<file path="src/rtl/half_adder_pkg.sv">
// -----------------------------------------------------------------------------
// half_adder_pkg
//   Shared definitions for the lane-parallel half adder.
//   - MAX_WIDTH     : largest supported lane count.
//   - lane_result_t : packed per-lane result {c, sum}. The top level collects
//                     the output of each combinational cell into it, and the
//                     lane checker in the top level reads it back.
// -----------------------------------------------------------------------------
package half_adder_pkg;

    localparam int MAX_WIDTH = 64;

    // One lane's result. The arithmetic value of the lane is 2*c + sum.
    typedef struct packed {
        logic c;
        logic sum;
    } lane_result_t;

endpackage : half_adder_pkg

</file>
<file path="src/rtl/half_adder_bit.sv">
// -----------------------------------------------------------------------------
// half_adder_bit
//   Purely combinational 1-bit half-adder cell. There is no state and no
//   clock.
//
// Ports:
//   a   : in  1  addend A
//   b   : in  1  addend B
//   c   : out 1  carry-out, a AND b
//   sum : out 1  sum bit,   a XOR b
// -----------------------------------------------------------------------------
module half_adder_bit (
    input  logic a,
    input  logic b,
    output logic c,
    output logic sum
);

    assign c   = a & b;
    assign sum = a ^ b;

endmodule : half_adder_bit

</file>
<file path="src/rtl/half_adder.sv">
// -----------------------------------------------------------------------------
// half_adder
//   Registered, lane-parallel half adder. Each of WIDTH lanes is independent:
//   no carry moves between lanes. The results are registered with one cycle
//   of latency and carry a valid qualifier. WIDTH=1 is the classic half adder.
//
// Parameters:
//   WIDTH     : number of 1-bit lanes (1..MAX_WIDTH)
//
// Ports:
//   clk       : in  1      rising-edge clock
//   rst_n     : in  1      synchronous active-low reset. It has priority over
//                          in_valid.
//   in_valid  : in  1      qualifies a/b this cycle
//   a         : in  WIDTH  addend A, lane i = bit i
//   b         : in  WIDTH  addend B, lane i = bit i
//   c         : out WIDTH  registered carry per lane
//   sum       : out WIDTH  registered sum per lane
//   out_valid : out 1      c/sum hold a result from a qualified input
//
// Handshake: valid-only, with no backpressure. When in_valid is high at a
//   rising edge, a/b are consumed on that edge. On the same edge c/sum load
//   the lane results and out_valid goes high for the following cycle. When
//   in_valid is low at an edge, a/b are ignored, c/sum keep their previous
//   values and out_valid goes low. A new input can be accepted every cycle.
//   All outputs come straight from flops.
// -----------------------------------------------------------------------------
module half_adder
    import half_adder_pkg::*;
#(
    parameter int WIDTH = 1
) (
    input  logic             clk,
    input  logic             rst_n,
    input  logic             in_valid,
    input  logic [WIDTH-1:0] a,
    input  logic [WIDTH-1:0] b,
    output logic [WIDTH-1:0] c,
    output logic [WIDTH-1:0] sum,
    output logic             out_valid
);

    // Combinational result of every lane before the output registers.
    lane_result_t [WIDTH-1:0] lane_next;

    // Registered result of every lane. The checker below reads this.
    lane_result_t [WIDTH-1:0] lane_q;

    for (genvar i = 0; i < WIDTH; i++) begin : g_lane
        half_adder_bit u_bit (
            .a   (a[i]),
            .b   (b[i]),
            .c   (lane_next[i].c),
            .sum (lane_next[i].sum)
        );
    end : g_lane

    // Output registers. The data flops load only on a qualified input, so
    // a/b never reach the outputs while in_valid is low, even if a/b are
    // unknown. out_valid follows in_valid every cycle.
    always_ff @(posedge clk) begin
        if (!rst_n) begin
            c         <= '0;
            sum       <= '0;
            out_valid <= 1'b0;
        end else begin
            out_valid <= in_valid;
            if (in_valid) begin
                for (int i = 0; i < WIDTH; i++) begin
                    c[i]   <= lane_next[i].c;
                    sum[i] <= lane_next[i].sum;
                end
            end
        end
    end

    always_comb begin
        lane_q = '0;
        for (int i = 0; i < WIDTH; i++) begin
            lane_q[i].c   = c[i];
            lane_q[i].sum = sum[i];
        end
    end

    // Lane invariant: a half adder can never produce both a carry and a sum.
    for (genvar i = 0; i < WIDTH; i++) begin : g_chk
        a_lane_exclusive : assert property (
            @(posedge clk) !(lane_q[i].c && lane_q[i].sum)
        );
    end : g_chk

endmodule : half_adder

</file>
<file path="config.mk">
export PLATFORM = asap7
export DESIGN_NAME = half_adder
export DESIGN_NICKNAME = d
export VERILOG_FILES = /design/src/rtl/half_adder_pkg.sv /design/src/rtl/half_adder_bit.sv /design/src/rtl/half_adder.sv
export SDC_FILE = /design/constraint.sdc
export NUM_CORES = 1
export LEC_CHECK = 0
export BUFFER_PORTS_ARGS = -buffer_cell BUFx2_ASAP7_75t_R
export CORE_AREA = 1.5 1.5 5.6 5.8
export CORNER = BC
export DETAILED_ROUTE_END_ITERATION = 8
export DIE_AREA = 0 0 7.1 7.3
export GPL_TIMING_DRIVEN = 0
export HOLD_SLACK_MARGIN = 2.0
export SETUP_SLACK_MARGIN = 40.0
export SLEW_MARGIN = 5
export SYNTH_ARGS = -nofsm -noshare
export SYNTH_HDL_FRONTEND = slang
export SYNTH_HIERARCHICAL = 1
export SYNTH_MINIMUM_KEEP_SIZE = 0
export SYNTH_SLANG_ARGS = --single-unit
</file>
<file path="constraint.sdc">
# times in ps, capacitances in fF
create_clock -name clk -period 210 [get_ports clk]
set_input_delay 42 -clock clk [delete_from_list [all_inputs] [get_ports clk]]
set_output_delay 42 -clock clk [all_outputs]
set_load 2 [all_outputs]
</file>
* Word level (Yosys, flattened, before mapping)
Index checks and enable logic that the tools add are counted.
** Word-level totals
- Register bits after elaboration :: 3
- Input bits :: 5
- Output and inout bits :: 3
** Cells by class
- Bitwise gates (word level) :: 2
** Operators with widths (number)
- 1-bit AND :: 1
- 1-bit bitwise XOR :: 1

* Depth between registers and ports, before layout
Gate-level depths: netlist (run 1).
- Depth in word-level cells :: 1
- Gate-level depth with buffers :: 3

* By module
Netlist (run 1), hierarchy kept.
** Modules (own cells, without submodules)
- half_adder :: times used 1, cells an instance 13, area each 1.648 um^2, sequential area each 0.875 um^2
- half_adder_bit :: times used 1, cells an instance 2, area each 0.262 um^2, sequential area each 0.000 um^2

* Worst setup path after synthesis (run 1)
Ideal clock, no wire load.
- Kind :: input to register
- Start :: in b
- End :: reg sum
- Library setup time :: 15.0 ps
- Arrival time :: 82.7 ps
- Path slack :: 112.3 ps
- Stages on the path :: 3
- Buffers on the path :: 0
- Cell sequence :: XOR2x1 -> AND2x2 -> OA21x2
** On the way
- Longest elaborated chain between the ends :: 1
** RTL lines
- start: declaration :: line half_adder.sv:37 : input logic [WIDTH-1:0] b,
- 1-bit bitwise XOR :: line half_adder_bit.sv:20 : assign sum = a ^ b;
- end signal: indexed assignment :: line half_adder.sv:71 : sum[i] <= lane_next[i].sum;
- end: declaration :: line half_adder.sv:39 : output logic [WIDTH-1:0] sum,
No other way between the ends.
A chain may end at the register's enable or synchronous reset.

* Final worst setup path (run 1)
- Start :: reg sum
- End :: out sum
No word-level cell between the ends.

==> results of run 1 <==
sequential cells by signal (all words and copies together), names as in the netlist:
signal	flops
sum	1
out_valid	1
c	1
cells by family after synthesis:
kind of cell	after synthesis
AND/OR/NAND/NOR	6
flip-flops	3
XOR/XNOR	1
AO/OA/AOI/OAI	2
buffers and inverters	3
cells in the final DEF, fill, tap and decap left out:
cell and count:
AND2x2 4, BUFx2 11, DFFHQNx1 3, INVx1 3
NOR2x1 2, OA21x2 2, XOR2x1 1
through the flow:
stage / power [mW] / utilization [%] / std cells / hold WS, ps / instance area [µm²]
detailed placement: 0.0333 / 20.1 / 52 / 50.0 / 3.30
global placement: 0.0333 / 20.1 / 52 / 49.5 / 3.30
floorplan: 0.0290 / - / 15 / 42.2 / 1.91
CTS: 0.0693 / 21.9 / 56 / 30.1 / 3.59
finish: 0.0685 / 21.9 / 56 / 30.3 / 3.59
global route: 0.0718 / 21.9 / 56 / 29.4 / 3.59
final timing paths:
path | startpoint | endpoint | slack, ps | cells after the start
worst max-delay path | sum$_SDFFE_PN0P_ | sum | 80 | 2
worst min register to register | sum$_SDFFE_PN0P_ | sum$_SDFFE_PN0P_ | 50 | 2
worst max register to register | sum$_SDFFE_PN0P_ | sum$_SDFFE_PN0P_ | 137 | 2
worst min-delay path | rst_n | sum$_SDFFE_PN0P_ | 30 | 2
final cells by class:
class	instances	area [µm²]
inverters	3	0.131
clock buffers	4	0.292
fillers	91	12.8
multi-input cells	9	0.904
well taps	30	0.875
repair buffers	7	0.510
flip-flops and latches	3	0.875
layer usage:
| layer | vias to the layer above | global-route usage, % |
|---|---|---|
| M1 | 63 | - |
| M2 | 56 | 1.75 |
| M3 | 11 | 0.820 |
| M4 | 5 | 2.11 |
| M5 | 0 | 1.53 |
| M6 | 0 | 0 |
| M7 | - | 0 |
power by group through the flow:
| stage | Clock, mW | Sequential, mW | Combinational, mW |
|---|---|---|---|
| finish | 0.0357 | 0.0237 | 0.00908 |
| global route | 0.0386 | 0.0237 | 0.00948 |
| CTS | 0.0364 | 0.0237 | 0.00920 |
| detailed placement | 0 | 0.0241 | 0.00919 |
| global placement | 0 | 0.0241 | 0.00916 |
| floorplan | 0 | 0.0240 | 0.00493 |
==> summary.md, run 1 <==
| Metric | Value |
|---|---|
| Largest family of logic cells by synthesized area | `simple AND/OR/NAND/NOR gates` |
| CTS tree | `built` |
| Crit start category | `flop` |
| Global-route wire length before repair | `~54 µm` |
| Post-route setup TNS | `0 ps` |
| F_max | `slightly below 8000 MHz` |
| Number of port buffers | `7` |
| Leading area contributor after synthesis | `DFFHQNx1` |
| Clock Root Buffer | `BUFx2` |
| Switching power share of the total | `between 20% and 30%` |
| Maxcap violations | `0` |
| Synth area leaders | `DFFHQNx1, AND2x2, OA21x2` |
| Synthesized flop and latch total | `3` |
| Critical path buffer and inverter count | `2` |
| Leak | `between 1.5 and 2 nW` |
| Die X-Extent | `slightly above 7 µm` |
| Antenna-violating nets left | `0` |
| Synth-to-layout area growth | `87.8%` |
| Post-synth ARST share | `0%` |
| Setup violators final | `0` |
| Place WS | `a little under 100 ps` |
| Sequential share of power | `34.7%` |
| Num CTS Buffers | `3` |
| Clock-pin transition on the worst setup and hold timing paths | `slightly below 7 ps` |
| Drt first-iter violations | `3` |
| Yosys warns | `33` |
| Mapped Area | `1.91 µm²` |
| Worst-margin pin slew | `roughly 22 ps` |
| Row count | `15` |
| DRC | `0` |
| Drt via density | `2.41` |
| CORE AREA | `approximately 16 µm²` |
| NumNets Final | `32` |
| Net Sw Power | `between 0.015 and 0.02 mW` |
| Crit-path cells | `INVx1, BUFx2` |
| CTS Sinks | `3` |
| Clk Latency, worst-skew pair | `25 ps` |
| Slew headroom | `about 93%` |
| Fraction of the mapped netlist area in adder cells | `0%` |
| Post-synthesis compound-gate area fraction | `10.7%` |
| Final min period | `around 130 ps` |
| Gate power share | `13.3%` |
| Hold Vio Cnt, Final | `0` |
| Global route total overflow | `0` |
| Largest net degree at the start of global routing | `6` |
| PwrDens | `~19000 nW/µm²` |
| Worst path required time | `around 170 ps` |
| Area fraction of the dominant cell type after synthesis | `45.8%` |
| ANT cells | `0` |
| Simple-gate share of the synthesized area | `27.5%` |
| Most frequent cells after synthesis | `AND2x2, DFFHQNx1, INVx1, NOR2x1, OA21x2` |
| M2 Wirelength | `between 15 and 20 µm` |
| Setup ws final | `between 80 and 90 ps` |
| RSZ-0062 raised after global routing | `false` |
| Status | `finished clean` |
| Syn nets | `20` |
| Setup CP Type | `reg -> out` |
| Final wirelength | `about 36 µm` |
| Hold Crit Class | `in -> reg` |
| Max VDD drop | `about 2700 µV` |
| Final period util | `roughly three fifths` |
| CP top delay family | `flip-flops` |
| Count leader, synth | `AND2x2` |
| Slowest library cell on the worst path | `DFFHQNx1` |
| DIE AREA | `slightly above 50 µm²` |
| Drt wl/cell | `approximately 0.64 µm` |
| Pins Over Slew Limit | `0` |
| Io pins | `8` |
| Crit-path max cell delay | `roughly 40 ps` |
| Routability cong. | `between 0.4 and 0.5` |
| Via count | `approximately 140` |
| Xor and xnor fraction of the mapped netlist area | `9.16%` |
| DRT Pass-1 Iters | `2` |
| Gr usage total | `under 10%` |
| WP data arrival | `88 ps` |
| Initial Util | `about an eighth` |
| Post-CTS setup buffer count | `0` |
| Max clock buf depth | `2` |
| CP Capture Type | `primary output` |
| Cell internal pwr | `about 0.053 mW` |
| Yosys cell types | `6` |
| M3 routed WL | `roughly 7 µm` |
| Worst-path fanout max | `2` |
| Hold_buf cts | `0` |
| Register area share after synthesis | `45.8%` |
| Syn Inst Count | `15` |
| Main flop type after synthesis | `DFFHQNx1` |
| Die height | `7.30 µm` |
| Syn_area_per_cell | `between 0.1 and 0.15 µm²` |
| Vias in the first global route | `approximately 130` |
| Clock network fraction of total power | `between 50% and 60%` |
| M4 wire length | `about 7 µm` |
| Worst Skew | `0 ps` |
| # resized after CTS | `0` |
| Layout cell share with drive strength beyond 1 | `65.4%` |
| Top layer in use | `M5` |
| H-tree lvl count | `1` |
Note: power is estimated with default switching activity, not from simulation.
==> run 2, diff against run 1 <==
- clock period: 210 -> 110 ps (I/O delays scaled with it)
==> summary.md, run 2 (synthesis gave the netlist of run 1 again) <==
| Metric | Value |
|---|---|
| Leak | `2.30 nW (+28%)` |
| Drt via density | `2.36 (-2.0%)` |
| Routability cong. | `0.457 (-0.11%)` |
| Layout cell share with drive strength beyond 1 | `67.9% (+2.5 points)` |
| Clock-pin transition on the worst setup and hold timing paths | `7 ps (about the same)` |
| Pins Over Slew Limit | `0 (unchanged)` |
| Global-route wire length before repair | `53 µm (-1.9%)` |
| RSZ-0062 raised after global routing | `true` |
| F_max | `between 9000 and 10000 MHz` |
| Max VDD drop | `4300 µV (+61%)` |
| Status | `finished clean` |
| DIE AREA | `51.8 µm² (unchanged)` |
| Num CTS Buffers | `3 (unchanged)` |
| Maxcap violations | `0 (unchanged)` |
| Drt first-iter violations | `2 (-1)` |
| Commonest non-fill, non-tap cell in the layout | `BUFx2` |
| Hold Vio Cnt, Final | `0 (unchanged)` |
| Clock Root Buffer | `BUFx2` |
| WP data arrival | `84 ps (-4 ps)` |
| Post-DP HPWL | `about 31 µm` |
| Final period util | `96.0%` |
| Antenna-violating nets left | `0 (unchanged)` |
| Slowest library cell on the worst path | `DFFHQNx1` |
| PwrDens | `34600 nW/µm² (+81%)` |
| ANT cells | `0 (unchanged)` |
| Worst-margin pin slew | `17.8 ps (-3.74 ps)` |
| CTS Sinks | `3 (unchanged)` |
| Number of port buffers | `7 (unchanged)` |
| H-tree lvl count | `1 (unchanged)` |
| Setup CP Type | `reg -> out` |
| Worst path required time | `88 ps (-80 ps)` |
| Io pins | `8 (unchanged)` |
| Final wirelength | `36 µm (unchanged)` |
| Largest net degree at the start of global routing | `6 (unchanged)` |
| Setup ws final | `4.41 ps (-75.6 ps)` |
| Clk Latency, worst-skew pair | `25 ps (about the same)` |
| Worst-path fanout max | `2 (unchanged)` |
| Die X-Extent | `7.10 µm (unchanged)` |
| Gr usage total | `1.08% (-0.085 points)` |
| Via count | `137 (+1.5%)` |
| Crit-path max cell delay | `38 ps (-3 ps)` |
| Area of the multi-input gates | `1.02 µm² (+13%)` |
| CP Capture Type | `primary output` |
| Slew headroom | `94.4% (+1.2 points)` |
| Crit start category | `flop` |
| DRC | `0 (unchanged)` |
| NumNets Final | `34 (+6.3%)` |
| Fillers | `91 (unchanged)` |
| Storage cell area | `0.875 µm² (unchanged)` |
| Global route total overflow | `0 (unchanged)` |
| Synth-to-layout area growth | `105%` |
| Largest regs | `c: 1 flops, out_valid: 1 flops, sum: 1 flops` |
| Worst Skew | `0 ps (unchanged)` |
| CTS tree | `built` |
| Max clock buf depth | `2 (unchanged)` |
| Hold Crit Class | `in -> reg` |
| Crit-path cells | `INVx1, BUFx3` |
| Place WS | `15.0 ps (-81.1 ps)` |
| Die height | `7.30 µm (unchanged)` |
| Setup violators final | `0 (unchanged)` |
| Initial Util | `11.6% (unchanged)` |
| DRT Pass-1 Iters | `2 (unchanged)` |
| Drt wl/cell | `0.621 µm (-3.4%)` |
| Final min period | `~110 ps` |
| Row count | `15 (unchanged)` |
| Most frequent cells in the layout | `BUFx2, BUFx3, INVx1, DFFHQNx1` |
| CORE AREA | `16.4 µm² (unchanged)` |
| Vias in the first global route | `142 (+7.6%)` |
| Post-route setup TNS | `0 ps (unchanged)` |
[run 2: what timing repair did]
item	4_1_cts	5_1_grt
setup buffers	2	0
hold buffers	0	0
resized for setup	3	0
pin swaps	2	0
endpoints found under the setup margin	5	5
[run 2: power by group]
group          total [mW]  switching (mW)  internal, mW  leakage [nW]
combinational      0.0222         0.00830        0.0139          1.64
sequential         0.0449        0.000970        0.0440         0.485
clock              0.0685          0.0212        0.0474         0.174
total               0.136          0.0304         0.105          2.30
[run 2: worst max-delay path: cells and delay by family (launching register included)]
| family | cells | cell delay [ps] |
|---|---|---|
| DFF | 1 | 38 |
| buffers and inverters | 2 | 21 |
[run 2: per-stage QoR]
step / util [%] / std cells / area (µm²) / hold slack, ps / total power [mW]
5_1_grt: 23.9 / 58 / 3.92 / 10.2 / 0.140
2_1_floorplan: - / 15 / 2.03 / 22.2 / 0.0564
4_1_cts: 23.9 / 58 / 3.92 / 9.74 / 0.137
3_3_place_gp: 20.8 / 52 / 3.41 / 36.9 / 0.0650
6_report: 23.9 / 58 / 3.92 / 10.0 / 0.136
3_5_place_dp: 20.8 / 52 / 3.41 / 36.9 / 0.0651
[run 2: final timing paths]
check / depth (start not counted) / slack [ps] / endpoint / from
setup / recovery: 2 / 4 / sum / sum$_SDFFE_PN0P_
setup reg to reg: 3 / 27 / sum$_SDFFE_PN0P_ / sum$_SDFFE_PN0P_
hold reg to reg: 3 / 60 / c$_SDFFE_PN0P_ / c$_SDFFE_PN0P_
hold / removal: 2 / 10 / c$_SDFFE_PN0P_ / rst_n
[run 2: area by class of cell]
cell class                      count  area share (%)
Inverter                            3            3.35
Sequential cell                     3            22.3
Tap cell                           30            22.3
Multi-Input combinational cell      9            26.0
Timing Repair Buffer                9            18.6
Clock buffer                        4            7.43
[run 2: routing by layer]
layer	up-vias	GRT usage (%)	routed length [µm]
M1	67	-	-
M2	53	1.40	15
M3	11	1.01	8
M4	6	0.487	4
M5	0	2.88	7
M6	0	0	0
M7	-	0	0
==> run 3, diff against run 2 <==
- ABC_AREA: unset -> 1
==> summary.md, run 3 <==
| Metric | Value |
|---|---|
| Fillers | `94 (+3.3%)` |
| Slowest library cell on the worst path | `DFFHQNx1` |
| Net Sw Power | `0.0367 mW (+21%)` |
| Final min period | `105 ps (-0.254 ps)` |
| Non-filler cells, final | `60 (+3.4%)` |
| Storage cell area | `0.875 µm² (unchanged)` |
| CTS tree | `built` |
| Drt via density | `2.70 (+14%)` |
| Simple-gate share of the synthesized area | `29.7% (+2.2 points)` |
| Row count | `15 (unchanged)` |
| Largest family of logic cells by synthesized area | `simple AND/OR/NAND/NOR gates` |
| Hold Crit Class | `in -> reg` |
| Hold path depth | `3 (+1)` |
| ANT cells | `0 (unchanged)` |
| DIE AREA | `51.8 µm² (unchanged)` |
| Pins Over Slew Limit | `0 (unchanged)` |
| Largest net degree at the start of global routing | `5 (-1)` |
| Area fraction of the dominant cell type after synthesis | `40.5% (-5.3 points)` |
| Post-synthesis compound-gate area fraction | `10.8% (+0.12 points)` |
| Vias in the first global route | `156 (+9.9%)` |
| Setup violators final | `0 (unchanged)` |
| F_max | `9490 MHz (+0.24%)` |
| Crit-path max cell delay | `37 ps (about the same)` |
| Clock-pin transition on the worst setup and hold timing paths | `7 ps (about the same)` |
| Largest regs | `c: 1 flops, out_valid: 1 flops, sum: 1 flops` |
| R2r endpoint | `sum$_SDFFE_PN0P_` |
| Final Util | `25.2% (+1.3 points)` |
| Hold Vio Cnt, Final | `0 (unchanged)` |
| Max VDD drop | `4440 µV (+3.1%)` |
| Number of port buffers | `7 (unchanged)` |
| Synthesized flop and latch total | `3 (unchanged)` |
| Status | `finished clean` |
| Area of the multi-input gates | `1.05 µm² (+2.9%)` |
| Gate power share | `20.4% (+4.1 points)` |
| GR Util M4 | `1.87% (+1.4 points)` |
| Global route total overflow | `0 (unchanged)` |
| Syn nets | `21 (+5.0%)` |
| Fraction of the mapped netlist area in adder cells | `0% (unchanged)` |
| Max clock buf depth | `2 (unchanged)` |
| CTS Sinks | `3 (unchanged)` |
| Antenna-violating nets left | `0 (unchanged)` |
| CP Capture Type | `primary output` |
| Reg2Reg Setup Slack | `17 ps (-10 ps)` |
| Leak | `2.11 nW (-8.2%)` |
| Final wirelength | `40 µm (+11%)` |
| Post-synth ARST share | `0% (unchanged)` |
| Clock Root Buffer | `BUFx2` |
| Hold EP | `sum$_SDFFE_PN0P_` |
| Crit start category | `flop` |
| Die X-Extent | `7.10 µm (unchanged)` |
| Global-route wire length before repair | `67 µm (+26%)` |
| Num CTS Buffers | `3 (unchanged)` |
| Synth area leaders | `DFFHQNx1, NOR2x2, OAI21x1` |
| GRT M3 Usage | `1.01% (unchanged)` |
| Maxcap violations | `0 (unchanged)` |
| Worst path required time | `88 ps (about the same)` |
| Via count | `162 (+18%)` |
| Post-DP HPWL | `31.6 µm (+0.64%)` |
| Final period util | `95.8% (-0.23 points)` |
| Layout cell share with drive strength beyond 1 | `70.0% (+2.1 points)` |
| Worst-path fanout max | `2 (unchanged)` |
| Post-route setup TNS | `0 ps (unchanged)` |
| H-tree lvl count | `1 (unchanged)` |
| Drt wl/cell | `0.667 µm (+7.4%)` |
| RSZ-0062 raised after global routing | `true` |
| Die height | `7.30 µm (unchanged)` |
| Count leader, synth | `DFFHQNx1` |
| Worst Skew | `0 ps (unchanged)` |
| Yosys warns | `33 (unchanged)` |
| Worst-margin pin slew | `20.1 ps (+2.32 ps)` |
| Initial Util | `13.2% (+1.5 points)` |
| Register area share after synthesis | `40.5% (-5.3 points)` |
| DRT Pass-1 Iters | `1 (-1)` |
| Synth-to-layout area growth | `91.9%` |
| Sequential share of power | `31.5% (-1.6 points)` |
| Drt first-iter violations | `0 (-2)` |
| Setup CP Type | `reg -> out` |
| Placed insts | `53 (+1.9%)` |
| Syn_area_per_cell | `0.135 µm² (+5.9%)` |
| Clock network fraction of total power | `48.0% (-2.5 points)` |
| Global route hottest layer | `M2` |
| Hold_sp | `rst_n` |
| Syn Inst Count | `16 (+1)` |
| Main flop type after synthesis | `DFFHQNx1` |
| Mapped Area | `2.16 µm² (+13%)` |
| M2 GRT Util | `2.52% (+1.1 points)` |
| Leading area contributor after synthesis | `DFFHQNx1` |
| Cell internal pwr | `0.107 mW (+1.8%)` |
| R2R depth | `5 (+2)` |
| CORE AREA | `16.4 µm² (unchanged)` |
| NumNets Final | `36 (+5.9%)` |
| Io pins | `8 (unchanged)` |
| Switching power share of the total | `25.5% (+3.1 points)` |
| Commonest non-fill, non-tap cell in the layout | `BUFx2` |
| Crit-path cells | `INVx2, BUFx3` |
| PwrDens | `34700 nW/µm² (+0.41%)` |
| Reg-to-Reg Start | `sum$_SDFFE_PN0P_` |
| Gr usage total | `1.23% (+0.16 points)` |
| DRC | `0 (unchanged)` |
| Routability cong. | `0.457 (unchanged)` |
| Most frequent cells in the layout | `BUFx2, BUFx3, DFFHQNx1` |
| Slew headroom | `93.7% (-0.72 points)` |
| Yosys cell types | `9 (+3)` |
| WP data arrival | `83 ps (about the same)` |
| Xor and xnor fraction of the mapped netlist area | `8.11% (-1.1 points)` |
| Clk Latency, worst-skew pair | `25 ps (about the same)` |
[run 3: cell count changes in the layout (fill, tap and decap cells not counted)]
cell	change
OA21x2	-2
AND2x4	-2
BUFx3	+1
INVx2	+2
INVx3	+1
OAI21x1	+2
NOR2x2	+2
INVx1	-2
[run 3: worst max-delay path by stage]
| stage | start | slack, ps | cells past startpoint | to |
|---|---|---|---|---|
| 2_1_floorplan | c$_SDFFE_PN0P_ | 33 | 3 | c$_SDFFE_PN0P_ |
| 4_1_cts | sum$_SDFFE_PN0P_ | 4 | 2 | sum |
| 3_3_place_gp | b | 23 | 4 | sum$_SDFFE_PN0P_ |
| 6_report | sum$_SDFFE_PN0P_ | 5 | 2 | sum |
| 3_5_place_dp | b | 22 | 4 | sum$_SDFFE_PN0P_ |
| 5_1_grt | c$_SDFFE_PN0P_ | 2 | 2 | c |
[run 3: per-layer routing]
metal  routed length [µm]  share of wire, %  vias up
M1                      -                 -       71
M2                     17                43       77
M3                     11                28       12
M4                     10                25        2
M5                      0                 0        0
M6                      0                 0        0
M7                      0                 0        -
[run 3: repair_timing]
action                                  in CTS  in global routing
hold buffers                                 0                  0
endpoints found under the hold margin        0                  0
gates resized for setup                      3                  0
pin swaps                                    0                  0
endpoints found under the setup margin       5                  5
setup buffers                                2                  1
[run 3: power by group through the flow]
stage          logic (mW)  registers [mW]  clock network, mW
6_report           0.0294          0.0454             0.0690
3_3_place_gp       0.0239          0.0461                  0
2_1_floorplan      0.0146          0.0461                  0
3_5_place_dp       0.0241          0.0461                  0
5_1_grt            0.0308          0.0454             0.0724
4_1_cts            0.0282          0.0454             0.0703
[run 3: cell type report]
| cell class | count | area share (%) |
|---|---|---|
| inverter | 4 | 5.63 |
| tap | 30 | 21.1 |
| clock buffer | 4 | 7.04 |
| multi-input combinational | 9 | 25.4 |
| timing repair buffer | 10 | 19.7 |
| sequential | 3 | 21.1 |
[run 3: critical path, delay by kind of cell, from the launching register on]
kind	cells	cell delay, ps
flops	1	37
buf+inv	2	21
[run 3: cells by family (layout without fill, tap and decap cells)]
family          count (synthesis)  after routing
flops                           3              3
xor+xnor                        1              1
compound gates                  2              2
buf+inv                         4             18
simple gates                    6              6
[run 3: stage by stage]
| step | hold WS [ps] | power [mW] | setup WS [ps] | instance area [µm²] |
|---|---|---|---|---|
| 2_1_floorplan | 21.4 | 0.0607 | 33.0 | 2.16 |
| 3_3_place_gp | 38.2 | 0.0700 | 23.1 | 3.54 |
| 3_5_place_dp | 38.0 | 0.0702 | 22.4 | 3.54 |
| 4_1_cts | 11.0 | 0.144 | 4.08 | 4.05 |
| 5_1_grt | 11.7 | 0.149 | 2.35 | 4.14 |
| 6_report | 11.4 | 0.144 | 4.66 | 4.14 |
